--- src/rtl/pattern_log_pkg.sv ---
// Shared widths, constants and log entry type for the pattern event logger.
// Optional o_total counter is enabled by defining PATTERN_LOG_TOTAL_EN.
package pattern_log_pkg;

  localparam int PL_TS_WIDTH = 6;
  localparam int PL_TOTAL_W  = 16;
  localparam logic [PL_TOTAL_W-1:0] PL_TOTAL_SAT = '1;

  typedef struct packed {
    logic                   wrap;
    logic [PL_TS_WIDTH-1:0] ts;
  } log_entry_t;

endpackage

--- src/rtl/pattern_log_fifo.sv ---
// Synchronous FIFO holding logged entries; caller never pushes when full
// without a same-cycle pop, and never pops when empty.
module pattern_log_fifo
  import pattern_log_pkg::*;
#(
  parameter int DEPTH = 4,
  parameter int W     = PL_TS_WIDTH + 1
) (
  input  logic                       i_clk,
  input  logic                       i_resetn,
  input  logic                       i_clear,
  input  logic                       i_push,
  input  logic                       i_pop,
  input  logic [W-1:0]               i_data,
  output logic [W-1:0]               o_data,
  output logic [$clog2(DEPTH+1)-1:0] o_level,
  output logic                       o_full,
  output logic                       o_empty
);

  localparam int AW = $clog2(DEPTH);
  localparam int LW = $clog2(DEPTH+1);

  logic [W-1:0]  mem_q [DEPTH];
  logic [AW-1:0] wr_ptr_q, wr_ptr_d;
  logic [AW-1:0] rd_ptr_q, rd_ptr_d;
  logic [LW-1:0] level_q, level_d;

  always_comb begin
    wr_ptr_d = wr_ptr_q;
    rd_ptr_d = rd_ptr_q;
    level_d  = level_q;
    if (i_clear) begin
      wr_ptr_d = '0;
      rd_ptr_d = '0;
      level_d  = '0;
    end else begin
      if (i_push) wr_ptr_d = wr_ptr_q + AW'(1);
      if (i_pop)  rd_ptr_d = rd_ptr_q + AW'(1);
      unique case ({i_push, i_pop})
        2'b10:   level_d = level_q + LW'(1);
        2'b01:   level_d = level_q - LW'(1);
        default: level_d = level_q;
      endcase
    end
  end

  always_ff @(posedge i_clk or negedge i_resetn) begin
    if (!i_resetn) begin
      wr_ptr_q <= '0;
      rd_ptr_q <= '0;
      level_q  <= '0;
    end else begin
      wr_ptr_q <= wr_ptr_d;
      rd_ptr_q <= rd_ptr_d;
      level_q  <= level_d;
    end
  end

  // Storage is left unreset; the top masks the head while empty.
  always_ff @(posedge i_clk) begin
    if (i_push && !i_clear) mem_q[wr_ptr_q] <= i_data;
  end

  assign o_data  = mem_q[rd_ptr_q];
  assign o_level = level_q;
  assign o_full  = (level_q == LW'(DEPTH));
  assign o_empty = (level_q == '0);

endmodule

--- src/rtl/pattern_event_logger.sv ---
// Logs timestamped pattern matches with wrap flag, overflow and match count.
// o_total is a live counter only when PATTERN_LOG_TOTAL_EN is defined.
module pattern_event_logger
  import pattern_log_pkg::*;
#(
  parameter int DEPTH    = 4,
  parameter int TS_WIDTH = PL_TS_WIDTH
) (
  input  logic                       i_clk,
  input  logic                       i_resetn,
  input  logic                       i_pattern_found,
  input  logic [TS_WIDTH-1:0]        i_count,
  input  logic                       i_count_end,
  input  logic                       i_clear,
  output logic                       o_valid,
  input  logic                       i_ready,
  output logic [TS_WIDTH-1:0]        o_timestamp,
  output logic                       o_wrap,
  output logic [$clog2(DEPTH+1)-1:0] o_level,
  output logic                       o_full,
  output logic                       o_empty,
  output logic                       o_overflow,
  output logic [PL_TOTAL_W-1:0]      o_total
);

  localparam int EW = TS_WIDTH + 1;

  logic          wrap_q, wrap_d;
  logic          ovf_q, ovf_d;
  logic          push, pop;
  logic [EW-1:0] head;

  assign pop  = o_valid & i_ready & ~i_clear;
  assign push = i_pattern_found & ~i_clear & (~o_full | pop);

  pattern_log_fifo #(
    .DEPTH (DEPTH),
    .W     (EW)
  ) u_fifo (
    .i_clk    (i_clk),
    .i_resetn (i_resetn),
    .i_clear  (i_clear),
    .i_push   (push),
    .i_pop    (pop),
    .i_data   ({wrap_q, i_count}),
    .o_data   (head),
    .o_level  (o_level),
    .o_full   (o_full),
    .o_empty  (o_empty)
  );

  assign o_valid     = ~o_empty;
  assign o_wrap      = o_valid & head[TS_WIDTH];
  assign o_timestamp = o_valid ? head[TS_WIDTH-1:0] : '0;
  assign o_overflow  = ovf_q;

  always_comb begin
    wrap_d = wrap_q;
    ovf_d  = ovf_q;
    if (i_clear) begin
      wrap_d = 1'b0;
      ovf_d  = 1'b0;
    end else begin
      wrap_d = i_pattern_found ? i_count_end : (wrap_q | i_count_end);
      if (i_pattern_found && o_full && !pop) ovf_d = 1'b1;
    end
  end

  always_ff @(posedge i_clk or negedge i_resetn) begin
    if (!i_resetn) begin
      wrap_q <= 1'b0;
      ovf_q  <= 1'b0;
    end else begin
      wrap_q <= wrap_d;
      ovf_q  <= ovf_d;
    end
  end

`ifdef PATTERN_LOG_TOTAL_EN
  logic [PL_TOTAL_W-1:0] total_q, total_d;

  always_comb begin
    total_d = total_q;
    if (i_clear) total_d = '0;
    else if (i_pattern_found && total_q != PL_TOTAL_SAT)
      total_d = total_q + PL_TOTAL_W'(1);
  end

  always_ff @(posedge i_clk or negedge i_resetn) begin
    if (!i_resetn) total_q <= '0;
    else           total_q <= total_d;
  end

  assign o_total = total_q;
`else
  assign o_total = '0;
`endif

endmodule

--- config.mk ---
export PLATFORM = asap7
export DESIGN_NAME = pattern_event_logger
export DESIGN_NICKNAME = d
export VERILOG_FILES = /design/src/rtl/pattern_log_pkg.sv /design/src/rtl/pattern_log_fifo.sv /design/src/rtl/pattern_event_logger.sv
export SDC_FILE = /design/constraint.sdc
export NUM_CORES = 1
export LEC_CHECK = 0
export ABC_AREA = 1
export BUFFER_PORTS_ARGS = -buffer_cell BUFx2_ASAP7_75t_R
export CAP_MARGIN = 20
export CORE_MARGIN = 1
export CORE_UTILIZATION = 56
export CORNER = BC
export CTS_BUF_LIST = BUFx4_ASAP7_75t_R BUFx8_ASAP7_75t_R BUFx16f_ASAP7_75t_R
export DETAILED_ROUTE_END_ITERATION = 8
export PLACE_DENSITY = 0.81
export SLEW_MARGIN = 10
export SYNTH_ARGS = -nofsm -noshare
export SYNTH_HDL_FRONTEND = slang
export SYNTH_SLANG_ARGS = --single-unit
--- constraint.sdc ---
# times in ps, capacitances in fF
create_clock -name i_clk -period 271 [get_ports i_clk]
set_input_delay 81.3 -clock i_clk [delete_from_list [all_inputs] [get_ports i_clk]]
set_output_delay 81.3 -clock i_clk [all_outputs]
set_load 2 [all_outputs]
==> impl.org, run 1 <==
** Layout
- Most used cells in the layout excluding fill and tap cells :: 50 x AO21x1_ASAP7_75t_R, 28 x DFFHQNx1_ASAP7_75t_R, 25 x BUFx2_ASAP7_75t_R
- The net count of the finished layout is 270.
- Fraction of final layout cells sized beyond drive strength 1 :: around 25%
- Post-route standard cell area excluding fillers :: ~32 µm²
- From synthesis to final layout, the design area changed by 12.8%.
- Leaving out fill and tap cells, the most frequent cell in the layout is AO21x1_ASAP7_75t_R.
- Number of antenna diodes :: 0

** Pwr
- Power per cell area :: between 20000 and 25000 nW/µm²
- Across the VDD grid, the largest voltage drop is 5.31 mV.
- Leakage power figure :: ~16 nW

** Global routing
- Total routing resource utilization after global routing :: under 10%
- Maximum number of pins on one net before global-route repair :: 18
- First-pass GRT wire length :: 823 µm
- Vias in the first global route :: around 1.8k
- Total congestion overflow :: 0

** Critical path
- Max stage delay cell, worst path :: DFFASRHQNx1_ASAP7_75t_R
- CP startpoint kind :: register
- Along the worst path, the maximum fanout reaches 17.
- Critical Path Max Stage Delay :: between 40 and 50 ps
- The worst setup path is captured at a primary output.
- Counting cells, the worst reg-to-reg path comes to 6.
- Among cell families on the critical path, the largest total delay comes from compound AO/OA/AOI/OAI gates.
- Setup slack on the worst reg-to-reg path comes out at 63 ps.
- Bufs and invs on worst path :: 2
- Startpoint of the worst-slack reg-to-reg timing path :: u_fifo.o_level[1]
- Critical Path AT :: 183 ps
- At the worst endpoint, the required time is 190 ps.
- Worst setup startpoint :: u_fifo.rd_ptr_q[0]
- Cells traversed along the worst timing path :: INVx2 -> AO21x1 -> AO21x1 -> AOI21x1 -> BUFx2
- The endpoint identified for the worst register-to-register timing path is u_fifo.mem_q[3][1].
- The critical path is of the reg2out type.
- Crit path top cell by count :: AO21x1_ASAP7_75t_R

** Clock tree
- The clock reaches the later pin of the worst-skew pair after approximately 41 ps.
- Deepest clock path buffer count :: 2
- Counting every sink on the clock net gives 37.
- Buffer cell driving the clock tree root :: BUFx4_ASAP7_75t_R
- Post-CTS clock slew at the launch and capture registers of the worst setup and hold paths :: ~16 ps
- After clock tree synthesis, the flow added hold-fix buffers numbering 0.
- Number of buffers added by the clock tree synthesis step :: 5
- CTS H-Tree Depth :: 2
- TritonCTS built the clock tree.

** Routing
- The detailed router placed a little under 2k vias in this run.
- The count of nets left with antenna violations once routing finished came out at 0.
- Routed length on M2 :: roughly 200 µm
- Dividing the detail-routed wire length by the instance count gives between 1.5 and 2 µm.
- Router iterations before antenna repair :: 4
- In the detailed route, the total length drawn on M4 is between 40 and 50 µm.
- For this block, the routed nets add up to approximately 500 µm of wire.
- Number of violations reported at the end of detailed-routing iteration 0 :: between 40 and 50
- Detailed routing placed a total of approximately 230 µm of wire on M3.
- Post-DR vias/cell :: just over 6
- In the routed design, unresolved DRC markers number 0.

** Logic synthesis
- Combinational family with the most area after synthesis :: compound AO/OA/AOI/OAI gates
- Compound-cell area share of the yosys netlist :: between 30% and 40%
- Post-synthesis cell area :: around 28 µm²
- A synthesized cell averages ~0.13 µm².
- For this run, the number of Yosys warnings is 1.
- In the synthesized netlist, the number of instances is between 200 and 250.
- Synthesized-area fraction occupied by adder cells :: 0%
- Synthesis instantiated 24 different standard cells from the library.
- XOR/XNOR share of the synthesized area :: 0%
- Number of synthesized register bits :: 37
- Of the total synthesized cell area, the portion taken by AND, OR, NAND and NOR gates is between 10% and 20%.
- Top FF cell, synth :: DFFHQNx1_ASAP7_75t_R
- Proportion of register bits with asynchronous set or reset after synthesis :: 24.3%
- The share of the Yosys chip area taken by registers is approximately 40%.

** STA
- At the pin with the least slew margin, the transition time is 67.0 ps.
- Worst slack on hold paths :: between 30 and 40 ps
- Sum Neg Setup Slack :: 0 ps
- Setup repair after global routing left no endpoint under its margin.
- The max-slew violation count came to 0.
- Number of failing setup endpoints in the final timing report :: 0
- Hold violation total from the final report :: 0
- After layout, the minimum clock period comes to around 260 ps.
- After layout, the worst path uses between 90 and 100% of the clock period.
- Max transition margin :: between 70% and 80%
- Across the routed clock network, the largest skew measured is 2.33 ps.
- Static timing analysis puts the maximum clock frequency at approximately 3800 MHz.

** Floorplan
- During I/O placement, the number of pins put on the boundary was 42.
- The initial utilization of the core area, before any placement, comes to approximately 57%.
- Row generation in the floorplan step produced 26 rows.
- The die covers around 83 µm².
- Horizontal die dimension :: about 9 µm
- Core area :: between 40 and 50 µm²
- Die H :: around 9.1 µm

** Placed design
- At the end of routability-driven placement, the weighted congestion stood at between 0.5 and 0.6.
- Buffers placed on the I/O ports in this run total 25.
- Once placement finished, the instance area stood at 31.0 µm².
- Detail Placement HPWL :: about 360 µm

** Hold path
- Class of the tightest hold or removal check :: in2async

** Status
- Run status :: finished clean

** Flow run
- Max-Cap Viols :: 0
## how the worst max path moves through the flow
| stage | endpoint | slack (ps) | cells after the start |
|---|---|---|---|
| finish | o_timestamp[5] | 7 | 5 |
| global route | o_timestamp[5] | 2 | 5 |
| CTS | o_timestamp[1] | 8 | 5 |
| detailed placement | u_fifo.mem_q[3][4] | 17 | 7 |
| global placement | u_fifo.mem_q[3][3] | 20 | 7 |
| floorplan | u_fifo.mem_q[2][3] | 42 | 8 |
## repair_timing
action / 4_1_cts / 5_1_grt
resized for setup: 1 / 0
endpoints found under the setup margin: 7 / 0
hold endpoints to repair: 0 / 0
setup buffers: 2 / 0
## cell usage after synthesis, types with 2 or more instances
library cell             count  area share, %
AO21x1_ASAP7_75t_R          50             15
DFFHQNx1_ASAP7_75t_R        28             29
AOI21x1_ASAP7_75t_R          9            3.7
DFFASRHQNx1_ASAP7_75t_R      9             12
OA21x2_ASAP7_75t_R          14            5.0
NAND2x2_ASAP7_75t_R          5            2.6
BUFx3_ASAP7_75t_R            2           0.62
NAND2x1_ASAP7_75t_R         20            6.2
INVx1_ASAP7_75t_R           16            2.5
AND3x1_ASAP7_75t_R           2           0.62
AND2x2_ASAP7_75t_R           2           0.62
NOR2x1_ASAP7_75t_R          13            4.0
BUFx2_ASAP7_75t_R           20            5.1
NOR2x2_ASAP7_75t_R           2            1.0
OAI21x1_ASAP7_75t_R         22            9.0
## through the flow
step | util (%) | total power [mW] | setup slack [ps] | cells
global placement | 62.5 | 0.635 | 19.9 | 301
CTS | 64.5 | 0.770 | 8.49 | 311
detailed placement | 62.5 | 0.638 | 16.6 | 301
floorplan | - | 0.590 | 41.6 | 246
finish | 64.5 | 0.768 | 7.01 | 311
global route | 64.5 | 0.792 | 2.08 | 311
## layer usage
layer	track usage [%]	part of all wire (%)	up-vias
M1	-	-	767
M2	18.0	40	1031
M3	14.2	46	101
M4	2.54	8.8	31
M5	2.95	4.6	0
M6	0	0	0
M7	0	0	-
## cell type report
class | instances | area (µm²)
inverters | 19 | 0.933
repair buffers | 29 | 2.17
fillers | 290 | 17.6
well taps | 52 | 1.52
multi-input cells | 141 | 13.9
clock buffers | 6 | 0.685
clock inverters | 2 | 0.131
tie cells | 25 | 1.09
flip-flops and latches | 37 | 11.6
## cells by family (layout without fill, tap and decap cells)
family,count (synthesis),count (layout)
other cells,2,25
buf+inv,43,56
flops,37,37
simple gates,46,46
compound gates,95,95
## where the power goes
group	internal [mW]	leakage, nW	switching (mW)
clock network	0.0638	0.614	0.0684
logic	0.142	10.8	0.154
registers	0.297	5.02	0.0421
## sequential cells by signal, summed over array words and instances (netlist names)
register / cells
u_fifo.o_level: 3
wrap_q: 1
u_fifo.wr_ptr_q: 2
o_overflow: 1
u_fifo.rd_ptr_q: 2
u_fifo.mem_q: 28
Note: power is estimated with default switching activity, not from simulation.
==> run 2: changes to the inputs <==
--- a/config.mk
+++ b/config.mk
@@ -9,11 +9,11 @@
 export BUFFER_PORTS_ARGS = -buffer_cell BUFx2_ASAP7_75t_R
 export CAP_MARGIN = 20
 export CORE_MARGIN = 1
-export CORE_UTILIZATION = 56
+export CORE_UTILIZATION = 57
 export CORNER = BC
-export CTS_BUF_LIST = BUFx4_ASAP7_75t_R BUFx8_ASAP7_75t_R BUFx16f_ASAP7_75t_R
+export CTS_BUF_LIST = BUFx8_ASAP7_75t_R
 export DETAILED_ROUTE_END_ITERATION = 8
-export PLACE_DENSITY = 0.81
+export PLACE_DENSITY = 0.83
 export SLEW_MARGIN = 10
 export SYNTH_ARGS = -nofsm -noshare
 export SYNTH_HDL_FRONTEND = slang
==> impl.org, run 2 (synthesized netlist as in run 1, its figures left out) <==
** Layout
- The fraction of final layout cells sized beyond drive strength 1 was 25.5% (unchanged).
- Net count, final :: 270 (unchanged)
- The antenna diode count came to 0 (unchanged).
- Synthesis-to-layout area growth :: 13.9% (was 12.8%)
- Final Instance Count excl. Fillers :: 309 (was 311)
- Commonest non-fill, non-tap cell in the layout :: AO21x1_ASAP7_75t_R (unchanged)
- The register ranked first by flip-flop count is u_fifo.mem_q (unchanged).
- Post-route standard cell area excluding fillers :: 32.4 µm² (was 32.0 µm²)
- The flip-flop count of the largest register, all copies and words added came to 28 (unchanged).
- Most used cells in the layout excluding fill and tap cells :: 50 x AO21x1_ASAP7_75t_R, 28 x DFFHQNx1_ASAP7_75t_R, 25 x BUFx2_ASAP7_75t_R (unchanged)

** Clock tree
- Number of buffers added by the clock tree synthesis step :: 5 (unchanged)
- Clock tree from TritonCTS :: built (unchanged)
- The CTS sink count was 37 (unchanged).
- CTS H-Tree Depth :: 2 (unchanged)
- Buffer cell driving the clock tree root :: BUFx8_ASAP7_75t_R (was BUFx4_ASAP7_75t_R)
- Post-CTS clock slew at the launch and capture registers of the worst setup and hold paths :: 12 ps (was 16 ps)
- Skew-Pair Late Insertion Delay :: 37 ps (was 41 ps)
- Deepest clock path buffer count :: 2 (unchanged)

** STA
- The time the final worst path needs with I/O delays and setup came to 262 ps (was 264 ps).
- The clock skew is 2.41 ps (was 2.33 ps).
- Share of the clock period used by the worst path :: 96.8% (was 97.4%)
- The actual transition at the worst max-transition pin is 68.7 ps (was 67.0 ps).
- The tightest slew margin relative to the limit came to 78.5% (was 79.1%).
- The aggregate negative setup slack was 0 ps (unchanged).
- Highest achievable clock rate :: 3810 MHz (was 3790 MHz)
- Hold violation total from the final report :: 0 (unchanged)
- The number of endpoints failing setup at the final stage came to 0 (unchanged).
- Setup repair after global routing missed its margin: no (unchanged).
- The max-slew violation count came to 0 (unchanged).

** Placed design
- The total half-perimeter wirelength after legalization and detailed placement came to 364 µm (was 363 µm).
- The placed cell count is 299 (was 301).
- Final weighted congestion in routability-driven placement :: 0.508 (was 0.537)
- The standard cell area after detailed placement came to 31.0 µm² (about the same).
- The count of input and output buffers is 25 (unchanged).

** Pwr
- The sequential power share was 42.3% (was 44.2%).
- Power per cell area :: 25100 nW/µm² (was 24000 nW/µm²)
- Net switching power of the design :: 278 µW (was 264 µW)
- The total chip power was 812 µW (was 768 µW).
- Switching power as a share of total power :: 34.3% (was 34.4%)
- Part of the power in combinational logic :: 36.6% (was 38.6%)
- The portion of total power attributed to the clock network is 21.2% (was 17.2%).
- The worst vdd rail ir drop came to 6.21 mV (was 5.31 mV).
- The leakage power came to 16.7 nW (was 16.4 nW).
- The internal power of the cells came to 534 µW (was 503 µW).

** Critical path
- The maximum fanout encountered on the critical timing path was 7 (was 17).
- Reg2Reg Setup Slack :: 51 ps (was 63 ps)
- The critical path capture point type is a primary output (unchanged).
- Worst-case reg-to-reg path depth :: 6 (unchanged)
- Worst R2R End :: u_fifo.mem_q[3][6] (was u_fifo.mem_q[3][1])
- The worst endpoint required time came to 190 ps (about the same).
- The type of the worst setup path is reg2out (unchanged).
- The reg-to-reg startpoint is u_fifo.o_level[1] (unchanged).
- Worst setup startpoint :: u_fifo.o_level[1] (was u_fifo.rd_ptr_q[0])
- The data arrival time at the worst-slack endpoint came to 181 ps (was 183 ps).
- The launching element type of the critical path is a register (unchanged).
- Capturing element of the worst setup path :: o_wrap (was o_timestamp[5])

** Routing
- The number of iterations in the first detailed-routing pass was 4 (unchanged).
- DRC violations left :: 0 (unchanged)
- The wire length per cell after detailed routing came to 1.60 µm (was 1.61 µm).
- Number of violations reported at the end of detailed-routing iteration 0 :: 46 (was 42)
- The total via count in the routed design is 1992 (was 1930).
- The number of vias per cell was 6.45 (was 6.21).
- The count of nets left with antenna violations after detail routing is 0 (unchanged).
- The final routed wirelength across all metal layers is 494 µm (was 500 µm).

** Global routing
- The layer with the highest usage is M2 (unchanged).
- The M4 layer usage reported by global route came to 3.21% (was 2.54%).
- The first-pass GRT wire length is 769 µm (was 823 µm).
- Maximum number of pins on one net before global-route repair :: 18 (unchanged)
- M2 global-route usage :: 17.5% (was 18.0%)
- Vias in the first global route :: 1771 (was 1816)
- The M3 track utilization from global routing was 14.2% (about the same).
- Total routing resource utilization after global routing :: 7.66% (was 7.69%)
- Total congestion overflow :: 0 (unchanged)

** Floorplan
- The initial core utilization is 60.0% (was 57.2%).
- Die H :: 9.06 µm (was 9.12 µm)
- The width of the die is 9.06 µm (was 9.12 µm).
- The number of placement rows is 25 (was 26).
- The die footprint is 82.1 µm² (was 83.2 µm²).
- The area of the placeable core was 47.4 µm² (was 49.7 µm²).
- The boundary pin count was 42 (unchanged).

** Flow run
- Max-Cap Viols :: 0 (unchanged)

** Hold path
- The worst hold-check path type is in2async (unchanged).

** Status
- Run status: finished clean (unchanged).
[run 2: cell types whose count changed in the layout (fill, tap and decap cells not counted), sizes merged]
cell | before | now
INV | 21 | 22
BUF | 35 | 34
[run 2: timing repair]
item | 4_1_cts | 5_1_grt
hold endpoints to repair | 0 | 0
setup buffers | 0 | 2
gates resized for setup | 1 | 0
endpoints found under the setup margin | 3 | 7
hold buffers | 0 | 0
[run 2: cell type report]
cell class | count | area, µm²
Fill cell | 272 | 15.0
Multi-Input combinational cell | 141 | 13.9
Sequential cell | 37 | 11.6
Timing Repair Buffer | 29 | 2.23
Tap cell | 50 | 1.46
Tie cell | 25 | 1.09
Inverter | 19 | 0.933
Clock buffer | 5 | 0.875
Clock inverter | 3 | 0.262
[run 2: worst min-delay path by stage]
stage                             startpoint            endpoint
after floorplan           u_fifo.mem_q[1][0]  u_fifo.mem_q[1][0]
after global placement    u_fifo.mem_q[3][1]  u_fifo.mem_q[3][1]
after detailed placement  u_fifo.mem_q[3][3]  u_fifo.mem_q[3][3]
after CTS                 u_fifo.mem_q[1][4]  u_fifo.mem_q[1][4]
after global routing                i_resetn   u_fifo.o_level[1]
final                               i_resetn   u_fifo.o_level[1]
[run 2: power by group through the flow]
| stage | logic, mW | registers, mW | clock network (mW) |
|---|---|---|---|
| after floorplan | 0.247 | 0.343 | 0 |
| after global placement | 0.287 | 0.348 | 0 |
| after detailed placement | 0.289 | 0.348 | 0 |
| after CTS | 0.290 | 0.343 | 0.173 |
| after global routing | 0.309 | 0.346 | 0.180 |
| final | 0.297 | 0.343 | 0.172 |
[run 2: stage by stage]
step                      setup WS [ps]  hold WS [ps]  util [%]
final                              8.65          42.7      68.3
after global routing               3.73          43.3      68.3
after CTS                          2.09          43.8      67.8
after detailed placement           16.8          43.2      65.4
after global placement             21.0          43.0      65.4
after floorplan                    41.6          41.6         -
[run 2: worst max-delay path, cell delays in order (launching register included)]
cell                     delay (ps)
DFFASRHQNx1_ASAP7_75t_R          57
NAND2x2_ASAP7_75t_R              26
NOR2x2_ASAP7_75t_R               12
BUFx6f_ASAP7_75t_R               18
AOI21x1_ASAP7_75t_R              11
BUFx2_ASAP7_75t_R                17
[run 2: per-layer routing]
metal	vias to the layer above	routed length, µm
M4	36	65
M1	767	-
M7	-	0
M6	0	0
M2	1048	176
M5	0	27
M3	141	225
==> run 3: changes to the inputs <==
--- a/config.mk
+++ b/config.mk
@@ -9,11 +9,11 @@
 export BUFFER_PORTS_ARGS = -buffer_cell BUFx2_ASAP7_75t_R
 export CAP_MARGIN = 20
 export CORE_MARGIN = 1
-export CORE_UTILIZATION = 57
+export CORE_UTILIZATION = 56
 export CORNER = BC
-export CTS_BUF_LIST = BUFx8_ASAP7_75t_R
+export CTS_BUF_LIST = BUFx16f_ASAP7_75t_R
 export DETAILED_ROUTE_END_ITERATION = 8
-export PLACE_DENSITY = 0.83
+export PLACE_DENSITY = 0.81
 export SLEW_MARGIN = 10
 export SYNTH_ARGS = -nofsm -noshare
 export SYNTH_HDL_FRONTEND = slang
==> impl.org, run 3 (synthesized netlist as in run 1, its figures left out) <==
** Clock tree
- The number of buffers on the longest clock path is 2 (unchanged).
- Buffer cell driving the clock tree root :: BUFx16f_ASAP7_75t_R (was BUFx8_ASAP7_75t_R)
- Clock tree from TritonCTS :: built (unchanged)
- The CTS sink count is 37 (unchanged).
- The total clock buffers created by CTS came to 5 (unchanged).
- The H-tree depth reported by CTS was 2 (unchanged).
- The clock edge transition at the registers on the reported setup and hold paths is 8 ps (was 12 ps).
- Skew-Pair Late Insertion Delay :: 31 ps (was 37 ps)

** Critical path
- Critical Path AT :: 182 ps (was 181 ps)
- The minimum setup slack among reg-to-reg paths is 49 ps (was 51 ps).
- The type of the worst setup path is reg2out (unchanged).
- Worst-path maximum fanout :: 10 (was 7)
- The launching element type of the critical path is a register (unchanged).
- Endpoint required time on the critical path :: 190 ps (about the same)
- The reg-to-reg critical path endpoint was u_fifo.mem_q[3][4] (was u_fifo.mem_q[3][6]).
- Startpoint of the worst-slack reg-to-reg timing path :: u_fifo.o_level[1] (unchanged)
- The cell depth of the worst flop-to-flop path came to 6 (unchanged).
- Kind of capture point of the worst setup path :: primary output (unchanged)

** Hold path
- The worst hold-check path type is reg2reg (was in2async).
- Hold Path Depth :: 2
- For hold timing, the worst endpoint is u_fifo.mem_q[1][0].
- The startpoint identified for the worst hold timing path is u_fifo.mem_q[1][0].

** Pwr
- The sequential power share is 38.6% (was 42.3%).
- Leakage power figure :: 17.3 nW (was 16.7 nW)
- Worst vdd rail ir drop :: 8.05 mV (was 6.21 mV)
- Net switching power of the design :: 282 µW (was 278 µW)
- The portion of total power attributed to combinational logic is 32.5% (was 36.6%).
- The power density over the cells came to 27200 nW/µm² (was 25100 nW/µm²).
- Switching power as a share of total power :: 31.6% (was 34.3%)
- The internal power of the cells came to 611 µW (was 534 µW).
- Clock share of power :: 29.0% (was 21.2%)
- Design Power :: 893 µW (was 812 µW)

** Layout
- The antenna diode count was 0 (unchanged).
- Most used cells in the layout excluding fill and tap cells :: 50 x AO21x1_ASAP7_75t_R, 28 x DFFHQNx1_ASAP7_75t_R, 25 x BUFx2_ASAP7_75t_R (unchanged)
- The count of placed standard cells in the final layout, fillers left out was 309 (unchanged).
- The register ranked first by flip-flop count was u_fifo.mem_q (unchanged).
- Synthesis-to-layout area growth :: 15.6% (was 13.9%)
- The post-layout instance area is 32.8 µm² (was 32.4 µm²).
- Max FFs per register :: 28 (unchanged)
- Number of fillers in the final layout :: 277 (was 272)
- The fraction of final layout cells sized beyond drive strength 1 is 24.9% (was 25.5%).
- Multi-input combinational cell area :: 13.9 µm² (unchanged)
- FF/Latch Area :: 11.6 µm² (unchanged)
- Commonest non-fill, non-tap cell in the layout :: AO21x1_ASAP7_75t_R (unchanged)
- Net count, final :: 268 (was 270)

** STA
- Share of the clock period used by the worst path :: 97.1% (was 96.8%)
- The time the final worst path needs with I/O delays and setup was 263 ps (was 262 ps).
- Sum Neg Setup Slack :: 0 ps (unchanged)
- Layout Skew :: 2.32 ps (was 2.41 ps)
- The actual transition at the worst max-transition pin was 68.3 ps (was 68.7 ps).
- Setup repair after global routing missed its margin :: no (unchanged)
- Final slew viol count :: 0 (unchanged)
- The number of endpoints failing setup at the final stage was 0 (unchanged).
- The number of endpoints with negative hold slack in the final report came to 0 (unchanged).
- Max transition margin :: 78.6% (was 78.5%)
- The highest clock rate came to 3800 MHz (was 3810 MHz).

** Flow run
- Max-Cap Viols :: 0 (unchanged)

** Routing
- The count of nets left with antenna violations after detail routing is 0 (unchanged).
- The final routed wirelength across all metal layers came to 502 µm (was 494 µm).
- The wire length on M3 was 235 µm (was 225 µm).
- DRC violations left :: 0 (unchanged)
- The DRC violation total after the first TritonRoute iteration was 26 (was 46).
- Total via count after detailed routing :: 1933 (was 1992)
- The number of iterations in the first detailed-routing pass came to 2 (was 4).
- The M2 wire length is 185 µm (was 176 µm).
- Highest layer used for signal routing :: M5 (unchanged)
- The wire length per cell after detailed routing is 1.62 µm (was 1.60 µm).
- Post-DR vias/cell :: 6.26 (was 6.45)
- M4 WL post-DR :: 56 µm (was 65 µm)

** Placed design
- Final weighted congestion in routability-driven placement :: 0.537 (was 0.508)
- Placed instance count :: 301 (was 299)
- Number of port buffers :: 25 (unchanged)
- Placed inst area :: 31.0 µm² (about the same)
- Detail Placement HPWL :: 363 µm (was 364 µm)

** Floorplan
- Initial core utilization :: 57.2% (was 60.0%)
- The width of the die is 9.12 µm (was 9.06 µm).
- The number of placement rows is 26 (was 25).
- Top Ports :: 42 (unchanged)
- Full die area :: 83.2 µm² (was 82.1 µm²)
- The area of the placeable core was 49.7 µm² (was 47.4 µm²).
- Die H :: 9.12 µm (was 9.06 µm)

** Global routing
- First-pass GRT wire length :: 825 µm (was 769 µm)
- The pin count of the biggest net entering global routing is 18 (unchanged).
- The via count of the first global-routing pass is 1806 (was 1771).
- The global-route usage over all layers is 7.71% (was 7.66%).
- Total congestion overflow :: 0 (unchanged)

** Status
- Run status :: finished clean (unchanged)
-- run 3: what timing repair did --
item                       in CTS  in global routing
hold buffers                    0                  0
setup buffers                   0                  0
setup endpoints to repair       0                  7
resized for setup               0                  1
-- run 3: metrics by stage --
step                hold WS [ps]  util, %  setup WS, ps
finish                      43.0     66.1          7.76
floorplan                   41.6        -          41.6
detailed placement          42.8     62.5          16.6
CTS                         43.2     66.1          3.64
global route                44.1     66.1          2.96
global placement            42.4     62.5          19.9
-- run 3: routing by layer --
| layer | up-vias | global-route usage [%] |
|---|---|---|
| M6 | 0 | 0 |
| M5 | 0 | 3.40 |
| M7 | - | 0 |
| M3 | 119 | 14.2 |
| M4 | 32 | 2.20 |
| M1 | 763 | - |
| M2 | 1019 | 18.0 |
-- run 3: how the worst max path moves through the flow --
stage                  startpoint                 end  slack, ps
2_1_floorplan             i_clear  u_fifo.mem_q[2][3]         42
3_3_place_gp              i_clear  u_fifo.mem_q[3][3]         20
3_5_place_dp              i_clear  u_fifo.mem_q[3][4]         17
4_1_cts        u_fifo.rd_ptr_q[0]      o_timestamp[1]          4
5_1_grt         u_fifo.o_level[0]      o_timestamp[5]          3
6_report        u_fifo.o_level[1]      o_timestamp[5]          8
-- run 3: final cells by class --
type	instances	share of cell area, %
multi-input cells	141	42.4
well taps	52	4.62
clock inverters	3	0.577
flip-flops and latches	37	35.2
tie cells	25	3.33
repair buffers	27	6.08
inverters	19	2.84
clock buffers	5	4.88
-- run 3: power by group through the flow --
stage	clock (mW)	combinational (mW)	sequential [mW]
after floorplan	0	0.247	0.343
after global routing	0.267	0.304	0.348
final	0.259	0.290	0.345
after CTS	0.260	0.291	0.344
after global placement	0	0.287	0.348
after detailed placement	0	0.289	0.348
-- run 3: critical path: stages, from the launching register on --
cell and delay, ps:
DFFASRHQNx1_ASAP7_75t_R 56, NAND2x2_ASAP7_75t_R 26, NOR2x2_ASAP7_75t_R 28, AOI21x1_ASAP7_75t_R 17, BUFx2_ASAP7_75t_R 18
